## src/rtl/reg_cmd_master.sv

```systemverilog
// rtl/reg_cmd_master.sv - host command parser driving register writes and streaming register reads.
// Optional write acknowledge byte (0x4B) enabled by defining CMD_ACK_EN.
module reg_cmd_master #(
  parameter int TIMEOUT_CYCLES = 1000000,
  parameter int MAX_LEN        = 76
) (
  input  logic       clk,
  input  logic       reset,
  input  logic [7:0] rx_data,
  input  logic       rx_valid,
  output logic [7:0] tx_data,
  output logic       tx_valid,
  input  logic       tx_ready,
  output logic [6:0] reg_num,
  output logic       reg_write,
  output logic [7:0] reg_wdata,
  input  logic [7:0] reg_rdata,
  output logic       busy,
  output logic [7:0] err_count
);

  localparam int              TW        = $clog2(TIMEOUT_CYCLES + 1);
  localparam logic [TW-1:0]   TMO_LAST  = TW'(TIMEOUT_CYCLES - 1);
  localparam logic [7:0]      MAX_LEN_B = 8'(MAX_LEN);

  typedef enum logic [2:0] {
    IDLE, GET_ADDR, GET_LEN, WR_DATA, RD_ISSUE, RD_LATCH, RD_SEND, ACK
  } state_t;

  state_t        state;
  logic          op_wr;
  logic [6:0]    addr;
  logic [7:0]    len;
  logic [TW-1:0] tmo;

  function automatic logic [7:0] sat_inc(input logic [7:0] v);
    return (v == 8'hFF) ? v : v + 8'd1;
  endfunction

  assign busy = (state != IDLE);

  always_ff @(posedge clk or negedge reset) begin
    if (!reset) begin
      state     <= IDLE;
      op_wr     <= 1'b0;
      addr      <= '0;
      len       <= '0;
      tmo       <= '0;
      tx_data   <= '0;
      tx_valid  <= 1'b0;
      reg_num   <= '0;
      reg_write <= 1'b0;
      reg_wdata <= '0;
      err_count <= '0;
    end else begin
      reg_write <= 1'b0;
      case (state)
        IDLE: begin
          tmo <= '0;
          if (rx_valid) begin
            if (rx_data == 8'h57) begin
              op_wr <= 1'b1;
              state <= GET_ADDR;
            end else if (rx_data == 8'h52) begin
              op_wr <= 1'b0;
              state <= GET_ADDR;
            end else begin
              err_count <= sat_inc(err_count);
            end
          end
        end
        GET_ADDR, GET_LEN, WR_DATA: begin
          if (rx_valid) begin
            tmo <= '0;
            if (state == GET_ADDR) begin
              addr  <= rx_data[6:0];
              state <= GET_LEN;
            end else if (state == GET_LEN) begin
              len <= (rx_data > MAX_LEN_B) ? MAX_LEN_B : rx_data;
              if (rx_data == 8'd0) begin
`ifdef CMD_ACK_EN
                if (op_wr) begin
                  tx_data  <= 8'h4B;
                  tx_valid <= 1'b1;
                  state    <= ACK;
                end else begin
                  state <= IDLE;
                end
`else
                state <= IDLE;
`endif
              end else begin
                state <= op_wr ? WR_DATA : RD_ISSUE;
              end
            end else begin
              reg_num   <= addr;
              reg_wdata <= rx_data;
              reg_write <= 1'b1;
              addr      <= addr + 7'd1;
              len       <= len - 8'd1;
              if (len == 8'd1) begin
`ifdef CMD_ACK_EN
                tx_data  <= 8'h4B;
                tx_valid <= 1'b1;
                state    <= ACK;
`else
                state <= IDLE;
`endif
              end
            end
          end else if (tmo == TMO_LAST) begin
            tmo       <= '0;
            state     <= IDLE;
            err_count <= sat_inc(err_count);
          end else begin
            tmo <= tmo + 1'b1;
          end
        end
        RD_ISSUE: begin
          reg_num <= addr;
          state   <= RD_LATCH;
        end
        RD_LATCH: begin
          tx_data  <= reg_rdata;
          tx_valid <= 1'b1;
          state    <= RD_SEND;
        end
        RD_SEND: begin
          if (tx_ready) begin
            tx_valid <= 1'b0;
            addr     <= addr + 7'd1;
            len      <= len - 8'd1;
            state    <= (len == 8'd1) ? IDLE : RD_ISSUE;
          end
        end
`ifdef CMD_ACK_EN
        ACK: begin
          if (tx_ready) begin
            tx_valid <= 1'b0;
            state    <= IDLE;
          end
        end
`endif
        default: state <= IDLE;
      endcase
      // Host bytes cannot be accepted while a response is being produced.
      if (rx_valid && (state == RD_ISSUE || state == RD_LATCH || state == RD_SEND || state == ACK))
        err_count <= sat_inc(err_count);
    end
  end

endmodule

```

## config.mk

```make
export PLATFORM = asap7
export DESIGN_NAME = reg_cmd_master
export DESIGN_NICKNAME = d
export VERILOG_FILES = /design/src/rtl/reg_cmd_master.sv
export SDC_FILE = /design/constraint.sdc
export NUM_CORES = 1
export LEC_CHECK = 0
export BUFFER_PORTS_ARGS = -buffer_cell BUFx4_ASAP7_75t_R
export CAP_MARGIN = 20
export CORE_UTILIZATION = 63
export CORNER = BC
export CTS_CLUSTER_DIAMETER = 40
export DETAILED_ROUTE_END_ITERATION = 16
export GPL_ROUTABILITY_DRIVEN = 0
export PLACE_DENSITY = 0.95
export SLEW_MARGIN = 20
export SYNTH_ARGS = -nofsm -noshare
export SYNTH_HDL_FRONTEND = slang
export SYNTH_SLANG_ARGS = --single-unit
```

## constraint.sdc

```tcl
# times in ps, capacitances in fF
create_clock -name clk -period 550 [get_ports clk]
set_clock_uncertainty 20 [all_clocks]
set_input_delay 82.5 -clock clk [delete_from_list [all_inputs] [get_ports clk]]
set_output_delay 82.5 -clock clk [all_outputs]
set_load 5 [all_outputs]
```

==> results of run 1 <==
==> critical path: cells and delay by family, from the launching register on <==
family / cells / cell delay [ps]
buffers and inverters: 1 / 49
flip-flops: 1 / 81
XOR/XNOR: 1 / 26
AND/OR/NAND/NOR: 4 / 135
==> cells by family (layout without fill, tap and decap cells) <==
logic type | after synthesis | in the layout
flops | 72 | 72
simple gates | 146 | 146
compound gates | 99 | 99
xor+xnor | 13 | 13
buf+inv | 78 | 128
other cells | 1 | 72
==> final timing paths <==
check | endpoint | slack, ps
max | tmo[18] | 225
min | len[4] | 20
max reg2reg | tmo[18] | 225
min reg2reg | len[4] | 20
max in group asynchronous | len[3] | 425
min in group asynchronous | reg_wdata[2] | 23
==> synthesized netlist by cell type <==
library cell	instances
AND2x2	18
NAND2x1	25
AND2x4	2
NAND3x1	2
XNOR2x2	6
AND5x1	6
OA22x2	2
XNOR2x1	2
OA21x2	19
AND3x1	24
OAI21x1	17
AOI211x1	1
OR2x2	6
DFFASRHQNx1	72
XOR2x2	5
OAI22x1	2
OR4x2	1
AOI21x1	7
AO22x1	5
OR4x1	8
NOR3x1	1
OA211x2	5
INVx1	59
AND4x1	6
OR3x2	1
OR2x4	2
AO21x1	36
OR5x1	4
NOR2x1	17
AO32x1	2
OR3x1	21
BUFx6f	1
AOI22x1	3
TIEHIx1	1
BUFx3	4
BUFx2	14
OR3x4	2
==> power by group <==
group,total [W],internal [W],switching [W]
Combinational,0.000505,0.000231,0.000274
Clock,0.000104,0.0000319,0.0000721
Sequential,0.000343,0.000272,0.0000705
Total,0.000952,0.000535,0.000417
==> per-stage QoR <==
stage	std cells	utilization	hold slack, ps	setup slack (ps)
after global placement	584	0.741	18.4	236
final	600	0.754	20.0	225
after CTS	600	0.754	20.3	227
after global routing	600	0.754	21.6	216
after detailed placement	584	0.741	20.0	231
after floorplan	480	-	17.2	277
==> state kept, by name, indices dropped and copies added, names as in the netlist <==
register / count
reg_write: 1
reg_wdata: 8
state: 3
tx_valid: 1
reg_num: 7
err_count: 8
tx_data: 8
tmo: 20
addr: 7
len: 8
op_wr: 1
==> per-layer routing <==
layer	up-vias	routed length, um	global-route usage
M6	0	1	0
M4	55	103	0.0271
M2	2184	342	0.220
M5	2	38	0.0299
M1	1541	-	-
M3	295	523	0.195
M7	-	0	0
==> cell type report <==
type                    instances  area (um^2)
flip-flops and latches         72         27.3
multi-input cells             258         26.5
fillers                       406         22.2
repair buffers                 53         5.41
tie cells                      72         3.15
inverters                      59         2.58
well taps                      70         2.04
clock buffers                  11        0.802
clock inverters                 5        0.394
==> results.md, run 1 <==
- Post-synthesis sequential area ratio: 0.471
- Nets: 545
- Crit path kind: reg2reg
- Clock sink count: 72
- Unrepaired setup endpoints after global routing: no
- First-pass GRT wire length: 1730 um
- Post-Synthesis Mean Instance Area: 0.142 um^2
- Worst-Skew Late Latency: 47 ps
- Pin count of the biggest net entering global routing: 73
- Post-synthesis compound-gate area fraction: 0.182
- Via/cell ratio: 6.80
- Crit path max-delay cell type: DFFASRHQNx1
- Layout area overhead: 17.7%
- Core area: 90.3 um^2
- Max Root-Sink Buffers: 2
- Distinct cells, synth: 37
- Post CTS Setup Buffer Count: 0
- Worst Tran Pin Value: 189 ps
- Synthesized-area fraction occupied by adder cells: 0
- TNS Setup: 0 ps
- Initial Utilization: 0.641
- Post-DRT Antenna Nets: 0
- Final setup fails: 0
- Final Cell Area: 68.1 um^2
- CTS tree: built
- Avg WL per Cell: 1.68 um
- Gates resized, CTS repair: 0
- Largest family of logic cells by synthesized area: simple AND/OR/NAND/NOR gates
- GR Overflow Total: 0
- Via count: 4077
- Chip width: 11.6 um
- Worst VDD drop: 4.98 mV
- Seq cells post-synth: 72
- Fin crit share: 0.592
- Relative slew margins: 0.410
- Critical Path Max Stage Delay: 81 ps
- Worst EP required: 565 ps
- Port Buffers: 53
- Pwr dens: 14000 mW/mm^2
- Vias in the first global route: 3867
- XOR/XNOR Fraction of Synth Area: 0.0365
- YS warnings: 1
- CP endpoint kind: flop
- CP Cell Sequence: INVx1 -> OR3x1 -> OR4x2 -> OR3x1 -> XOR2x2 -> AND2x4
- Ant. Diodes: 0
- Post-route minimum period: 325 ps
- Leak Pwr: 33.3 nW
- Cells after Synth: 409
- Register clock-pin slew on the reported worst setup and hold paths: 27 ps
- Crit Path Max Fanout: 15
- Largest area contributor in the synthesized netlist: DFFASRHQNx1
- WHS Path Cells: 1
- Main area contributors after synthesis: DFFASRHQNx1 (47%), AO21x1 (5.4%), INVx1 (4.5%), NAND2x1 (3.8%), AND3x1 (3.6%)
- IO Count: 54
- Initial DRT Pass Iterations: 4
- Area post-placement: 66.9 um^2
- H-tree depth: 3
- Max cap viols: 0
- Fmax: 3.07 GHz
- Die span in y: 11.6 um
- Startpoint types: flop
- R2R Path Start: state[2]
- Simple-Gate Fraction of Synth Area: 0.238
- Clock buffer count from CTS: 9
- Worst reg2reg path depth: 6
- Full die area: 134 um^2
- Count of final hold-check violations: 0
- Hold WC Path Type: reg2reg
- Most frequent cells in the layout: DFFASRHQNx1 (72), TIEHIx1 (72), INVx1 (59)
- Hpwl dp: 758 um
- Share of layout cells above drive strength 1: 0.260
- Outcome: completed
- Root Driver: BUFx2
- Proportion of netlist area held by the largest area contributor: 0.471
- DRC viols: 0
- Gr usage total: 0.0959
- Post-Route WL: 1010 um
- Synth Cell Area: 57.9 um^2
- Worst EP arrival: 340 ps
- Crit path from: state[2]
- Max Slew Vio Count: 0
- First DRT Iteration DRCs: 119
- Most used cell, CP: OR3x1
- Number of hold buffers added after CTS: 0
- Hold Startpoint: len[4]
- Total power draw: 0.000952 W
- Row cnt: 35
No activity file was read; power rests on OpenSTA's default activity.
==> run 2: changes to the inputs <==
Settings changed: CORE_UTILIZATION 63 to 59, PLACE_DENSITY 0.95 to 0.93.
Clock period 550 ps to 329 ps, I/O delays scaled along.
==> run 2 against run 1 <==
Net effect: global-route usage grew 0.091 points; worst hold slack got worse by 17 ps; largest power group unchanged; sequential power rose by 66%; clock power grew 96%; flip-flop and latch count stayed put; register-to-register slack got worse by 180 ps; sequential share of layout area decreased by 1.0 points; non-clock buffer count up 17; cell count up 3.2%; critical path depth did not move; largest cell class unchanged.
==> results.md, run 2 (same netlist as run 1, synthesis figures left out) <==
- GR Overflow Total: 0 (unchanged)
- Most Crowded Layer GR: M2
- Full die area: 142 um^2 (+5.6%)
- Pwr dens: 23400 mW/mm^2 (+67%)
- Most frequent cells in the layout: DFFASRHQNx1 (72), TIEHIx1 (72), INVx1 (59)
- Avg WL per Cell: 1.71 um (+1.3%)
- M2 Usage GRT: 0.214 (-0.00599)
- Register area: 27.3 um^2 (unchanged)
- Post-Route WL: 1060 um (+4.6%)
- Filler Cells Inserted: 447 (+10%)
- Startpoint types: flop
- Vias in the first global route: 3925 (+1.5%)
- Worst EP required: 346 ps (-219 ps)
- Crit path kind: reg2reg
- Max Slew Vio Count: 0 (unchanged)
- DRT M2 WL: 347 um (+1.5%)
- Count of final hold-check violations: 0 (unchanged)
- Worst-Skew Late Latency: 49 ps (+2 ps)
- Final Worst Setup Slack: 48.6 ps (-176 ps)
- Gr usage total: 0.0968 (+0.000909)
- Relative slew margins: 0.579 (+0.169)
- Initial Utilization: 0.606 (-0.0349)
- Worst EP arrival: 297 ps (-43 ps)
- DR WL M4: 115 um (+12%)
- Worst slack at placement: 52.7 ps (-178 ps)
- Max cap viols: 0 (unchanged)
- Max Root-Sink Buffers: 2 (unchanged)
- M3 GRT Util: 0.203 (+0.00793)
- Pin count of the biggest net entering global routing: 73 (unchanged)
- Area of the multi-input gates: 26.5 um^2 (unchanged)
- First DRT Iteration DRCs: 131 (+10%)
- Register clock-pin slew on the reported worst setup and hold paths: 28 ps (+2 ps)
- M3 Routed Length: 549 um (+5.0%)
- Via count: 4161 (+2.1%)
- R2R Setup Slk: 49 ps (-176 ps)
- Crit Path Max Fanout: 9 (-6)
- H-tree depth: 3 (unchanged)
- Outcome: completed
- TNS Setup: 0 ps (unchanged)
- Worst reg2reg path depth: 6 (unchanged)
- Nets: 562 (+3.1%)
- Post CTS Setup Buffer Count: 0 (unchanged)
- Root Driver: BUFx2
- Total power draw: 0.00163 W (+72%)
- Post-DRT Antenna Nets: 0 (unchanged)
- Fin crit share: 0.852 (+0.261)
- Clock sink count: 72 (unchanged)
- Worst Tran Pin Value: 135 ps (-54.0 ps)
- Leak Pwr: 34.4 nW (+3.5%)
- Die span in y: 11.9 um (+2.8%)
- Final setup fails: 0 (unchanged)
- Core area: 95.5 um^2 (+5.8%)
- Hold WC Path Type: in2reg
- Row cnt: 36 (+2.9%)
- First-pass GRT wire length: 1780 um (+3.1%)
- Fmax: 3.57 GHz (+16%)
- Crit path from: tmo[0]
- Clock buffer count from CTS: 9 (unchanged)
- Layout area overhead: 20.8%
- Reg with most FFs: tmo
- Share of layout cells above drive strength 1: 0.283 (+0.0230)
- CP endpoint kind: flop
- CTS tree: built
- Area post-placement: 67.2 um^2 (+0.35%)
- M4 Track Usage GR: 0.0246 (-0.00247)
- DRC viols: 0 (unchanged)
- Post-route minimum period: 280 ps (-45.0 ps)
- Via/cell ratio: 6.72 (-1.1%)
- R2r endpoint: tmo[18]
- Hold Startpoint: rx_data[2]
- Ant. Diodes: 0 (unchanged)
- Hpwl dp: 782 um (+3.2%)
- Port Buffers: 53 (unchanged)
- Max reg flops: 20 (unchanged)
- Worst Hold End: len[2]
- IO Count: 54 (unchanged)
- Final Cell Area: 69.9 um^2 (+2.7%)
- Worst VDD drop: 8.47 mV (+70%)
- R2R Path Start: tmo[0]
- Unrepaired setup endpoints after global routing: no
- WHS Path Cells: 3 (+2)
- Initial DRT Pass Iterations: 4 (unchanged)
- Chip width: 11.9 um (+2.8%)
-- run 2: cell types whose count changed in the layout (fill, tap and decap cells not counted), sizes merged --
cell     delta
CKINVDC     +1
BUF        +16
-- run 2: final cells by class --
class	instances	share of cell area
inverters	59	0.0369
repair buffers	70	0.0955
well taps	72	0.0300
tie cells	72	0.0450
clock inverters	6	0.0113
flip-flops and latches	72	0.390
clock buffers	10	0.0127
multi-input cells	258	0.378
-- run 2: how the worst max path moves through the flow --
stage                   end  slack (ps)  cells after the start
floorplan           tmo[18]          65                      7
global placement    tmo[18]          57                      6
detailed placement  tmo[18]          53                      6
CTS                 tmo[18]          50                      6
global route        tmo[18]          44                      6
finish              tmo[18]          49                      6
-- run 2: worst max-delay path: stages (launching register included) --
cell and delay (ps):
DFFASRHQNx1 61, OR3x2 37, OR3x1 40, OR4x2 45
OR3x1 27, XOR2x2 26, AND2x4 13
-- run 2: routing by layer --
| layer | vias to the layer above | part of all wire |
|---|---|---|
| M1 | 1573 | - |
| M2 | 2240 | 0.33 |
| M3 | 293 | 0.52 |
| M4 | 55 | 0.11 |
| M5 | 0 | 0.041 |
| M6 | 0 | 0 |
| M7 | - | 0 |
-- run 2: timing repair --
item | CTS | global route
setup endpoints to repair | 0 | 0
hold endpoints to repair | 12 | 6
hold buffers | 12 | 3
gates resized for setup | 0 | 0
-- run 2: through the flow --
stage | hold slack [ps] | util | cells
3_3_place_gp | 18.5 | 0.703 | 588
5_1_grt | 0.363 | 0.732 | 619
4_1_cts | 1.01 | 0.730 | 616
3_5_place_dp | 19.5 | 0.703 | 588
6_report | 3.38 | 0.732 | 619
2_1_floorplan | 12.4 | - | 480
-- run 2: power breakdown --
part | leakage (nW) | internal [W] | switching, W
clock | 1.07 | 0.0000721 | 0.000132
combinational | 25.3 | 0.000393 | 0.000466
sequential | 8.07 | 0.000455 | 0.000116
total | 34.4 | 0.000920 | 0.000714
==> run 3: changes to the inputs <==
Settings changed: CORE_UTILIZATION 59 to 40, PLACE_DENSITY 0.93 to 0.73.
Clock period 329 ps to 250 ps, I/O delays scaled along.
==> run 3 against run 2 <==
Net effect: non-clock buffer count rose by 38; die area up 39%; final area grew 5.1%; worst setup slack worse by 43 ps; count of clock-buffer cells in the layout up 2; power up 36%; flip-flop and latch count stayed put; sequential share of layout area down 1.9 points; cell count up 8.7%; sequential power grew 27%; critical path type unchanged; critical endpoint is now tmo[16]; largest cell class unchanged.
==> results.md, run 3 (same netlist as run 1, synthesis figures left out) <==
- Outcome: completed
- Setup crit end: tmo[16]
- Initial DRT Pass Iterations: 3 (-1)
- Sw Share: 0.418 (-0.0193)
- Gates resized, CTS repair: 0 (unchanged)
- Reg with most FFs: tmo
- Final Cell Area: 73.5 um^2 (+5.1%)
- CP endpoint kind: flop
- Cell-internal power: 0.00130 W (+41%)
- Worst slack at placement: 7.53 ps (-45.2 ps)
- Worst reg2reg path depth: 7 (+1)
- Core area: 142 um^2 (+49%)
- Vias in the first global route: 4023 (+2.5%)
- M4 Track Usage GR: 0.0207 (-0.00384)
- Via/cell ratio: 6.32 (-5.9%)
- Unrepaired setup endpoints after global routing: no
- Layout area overhead: 26.9%
- Most frequent cells in the layout: DFFASRHQNx1 (72), TIEHIx1 (72), BUFx4 (62)
- Worst-Skew Late Latency: 49 ps (about the same)
- Crit path from: tmo[10]
- WHS Path Cells: 3 (unchanged)
- Worst EP required: 264 ps (-82 ps)
- Final std cells w/o fill: 673 (+8.7%)
- Filler Cells Inserted: 724 (+62%)
- Placed cells: 629 (+7.0%)
- Full die area: 197 um^2 (+39%)
- M3 GRT Util: 0.142 (-0.0613)
- Max cap viols: 0 (unchanged)
- Max reg flops: 20 (unchanged)
- Port Buffers: 53 (unchanged)
- Relative slew margins: 0.590 (+0.0107)
- Clock buffer count from CTS: 9 (unchanged)
- Post CTS Setup Buffer Count: 0 (unchanged)
- Chip width: 14.0 um (+18%)
- R2R Setup Slk: 6 ps (-43 ps)
- Hold WC Path Type: in2reg
- Logic pwr share: 0.544 (+0.018)
- Hpwl dp: 788 um (+0.82%)
- R2R Path Start: tmo[10]
- Post-route minimum period: 244 ps (-36.1 ps)
- Sequential power share: 0.326 (-0.023)
- Worst EP arrival: 258 ps (-39 ps)
- Die span in y: 14.0 um (+18%)
- Count of final hold-check violations: 0 (unchanged)
- Crit Path Max Fanout: 4 (-5)
- Gr usage total: 0.0700 (-0.0268)
- Initial Utilization: 0.407 (-0.200)
- Leak Pwr: 38.1 nW (+11%)
- Number of hold buffers added after CTS: 28 (+16)
- Nets: 600 (+6.8%)
- Most Crowded Layer GR: M2
- Worst Tran Pin Value: 131 ps (-3.42 ps)
- Pin count of the biggest net entering global routing: 73 (unchanged)
- Worst VDD drop: 5.90 mV (-30%)
- First-pass GRT wire length: 1800 um (+0.84%)
- CTS tree: built
- Clock sink count: 72 (unchanged)
- IO Count: 54 (unchanged)
- Max Root-Sink Buffers: 2 (unchanged)
- CP Cell Sequence: OR5x1 -> OR3x1 -> OR4x2 -> BUFx3 -> OR2x2 -> XNOR2x1 -> AND2x2
- Area post-placement: 69.8 um^2 (+4.0%)
- Startpoint types: flop
- Final setup fails: 0 (unchanged)
- M2 Usage GRT: 0.150 (-0.0634)
- H-tree depth: 3 (unchanged)
- Avg WL per Cell: 1.59 um (-6.6%)
- GR Overflow Total: 0 (unchanged)
- Final core utilization: 0.516 (-0.216)
- Critical Path Max Stage Delay: 48 ps (-12 ps)
- Fin crit share: 0.977 (+0.125)
- Final Worst Setup Slack: 5.73 ps (-42.9 ps)
- Register clock-pin slew on the reported worst setup and hold paths: 18 ps (-11 ps)
- Fmax: 4.09 GHz (+15%)
- Row cnt: 44 (+22%)
- R2r endpoint: tmo[16]
- Root Driver: BUFx4
- First DRT Iteration DRCs: 116 (-11%)
- Crit path kind: reg2reg
- Net Switching: 0.000930 W (+30%)
- Post-Route WL: 1070 um (+1.5%)
- Via count: 4256 (+2.3%)
- Post-DRT Antenna Nets: 0 (unchanged)
- Max Slew Vio Count: 0 (unchanged)
- Ant. Diodes: 0 (unchanged)
- Share of layout cells above drive strength 1: 0.330 (+0.0466)
- DRC viols: 0 (unchanged)
- Clock power share: 0.130 (+0.005)
- Crit path max-delay cell type: DFFASRHQNx1
- Pwr dens: 30300 mW/mm^2 (+30%)
## run 3: how the worst min path moves through the flow
stage	startpoint	end
2_1_floorplan	reset	addr[0]
3_3_place_gp	len[4]	len[4]
3_5_place_dp	len[4]	len[4]
4_1_cts	rx_data[6]	reg_wdata[6]
5_1_grt	rx_data[6]	reg_wdata[6]
6_report	rx_data[6]	reg_wdata[6]
## run 3: critical path, delay by kind of cell (launching register included)
family        cells  cell delay, ps
flops             1              48
buf+inv           1              17
xor+xnor          1               9
simple gates      5             135
## run 3: through the flow
step / hold slack, ps / total power (W) / setup TNS [ps]
6_report: 2.31 / 0.00223 / 0
5_1_grt: 0.158 / 0.00231 / 0
4_1_cts: 0.915 / 0.00224 / 0
3_5_place_dp: 18.6 / 0.00194 / 0
3_3_place_gp: 19.3 / 0.00192 / 0
2_1_floorplan: 0.597 / 0.00165 / -17.2
## run 3: routing by layer
metal	routed length [um]	vias up
M1	-	1650
M2	388	2336
M4	93	50
M3	549	220
M5	40	0
M7	0	-
M6	0	0
## run 3: power groups by stage
stage | Combinational [W] | Sequential (W) | Clock, W
2_1_floorplan | 0.000931 | 0.000720 | 0
3_5_place_dp | 0.00120 | 0.000736 | 0
5_1_grt | 0.00126 | 0.000736 | 0.000310
3_3_place_gp | 0.00119 | 0.000732 | 0
6_report | 0.00121 | 0.000726 | 0.000290
4_1_cts | 0.00121 | 0.000725 | 0.000297
## run 3: cell type report
class                      count  area (um^2)  area share
clock inverter                 4        0.321     0.00437
multi-input combinational    258         26.5       0.360
inverter                      59         2.58      0.0351
sequential                    72         27.3       0.371
tie                           72         3.15      0.0429
clock buffer                  12         1.30      0.0177
timing repair buffer         108         9.81       0.134
tap                           88         2.57      0.0349
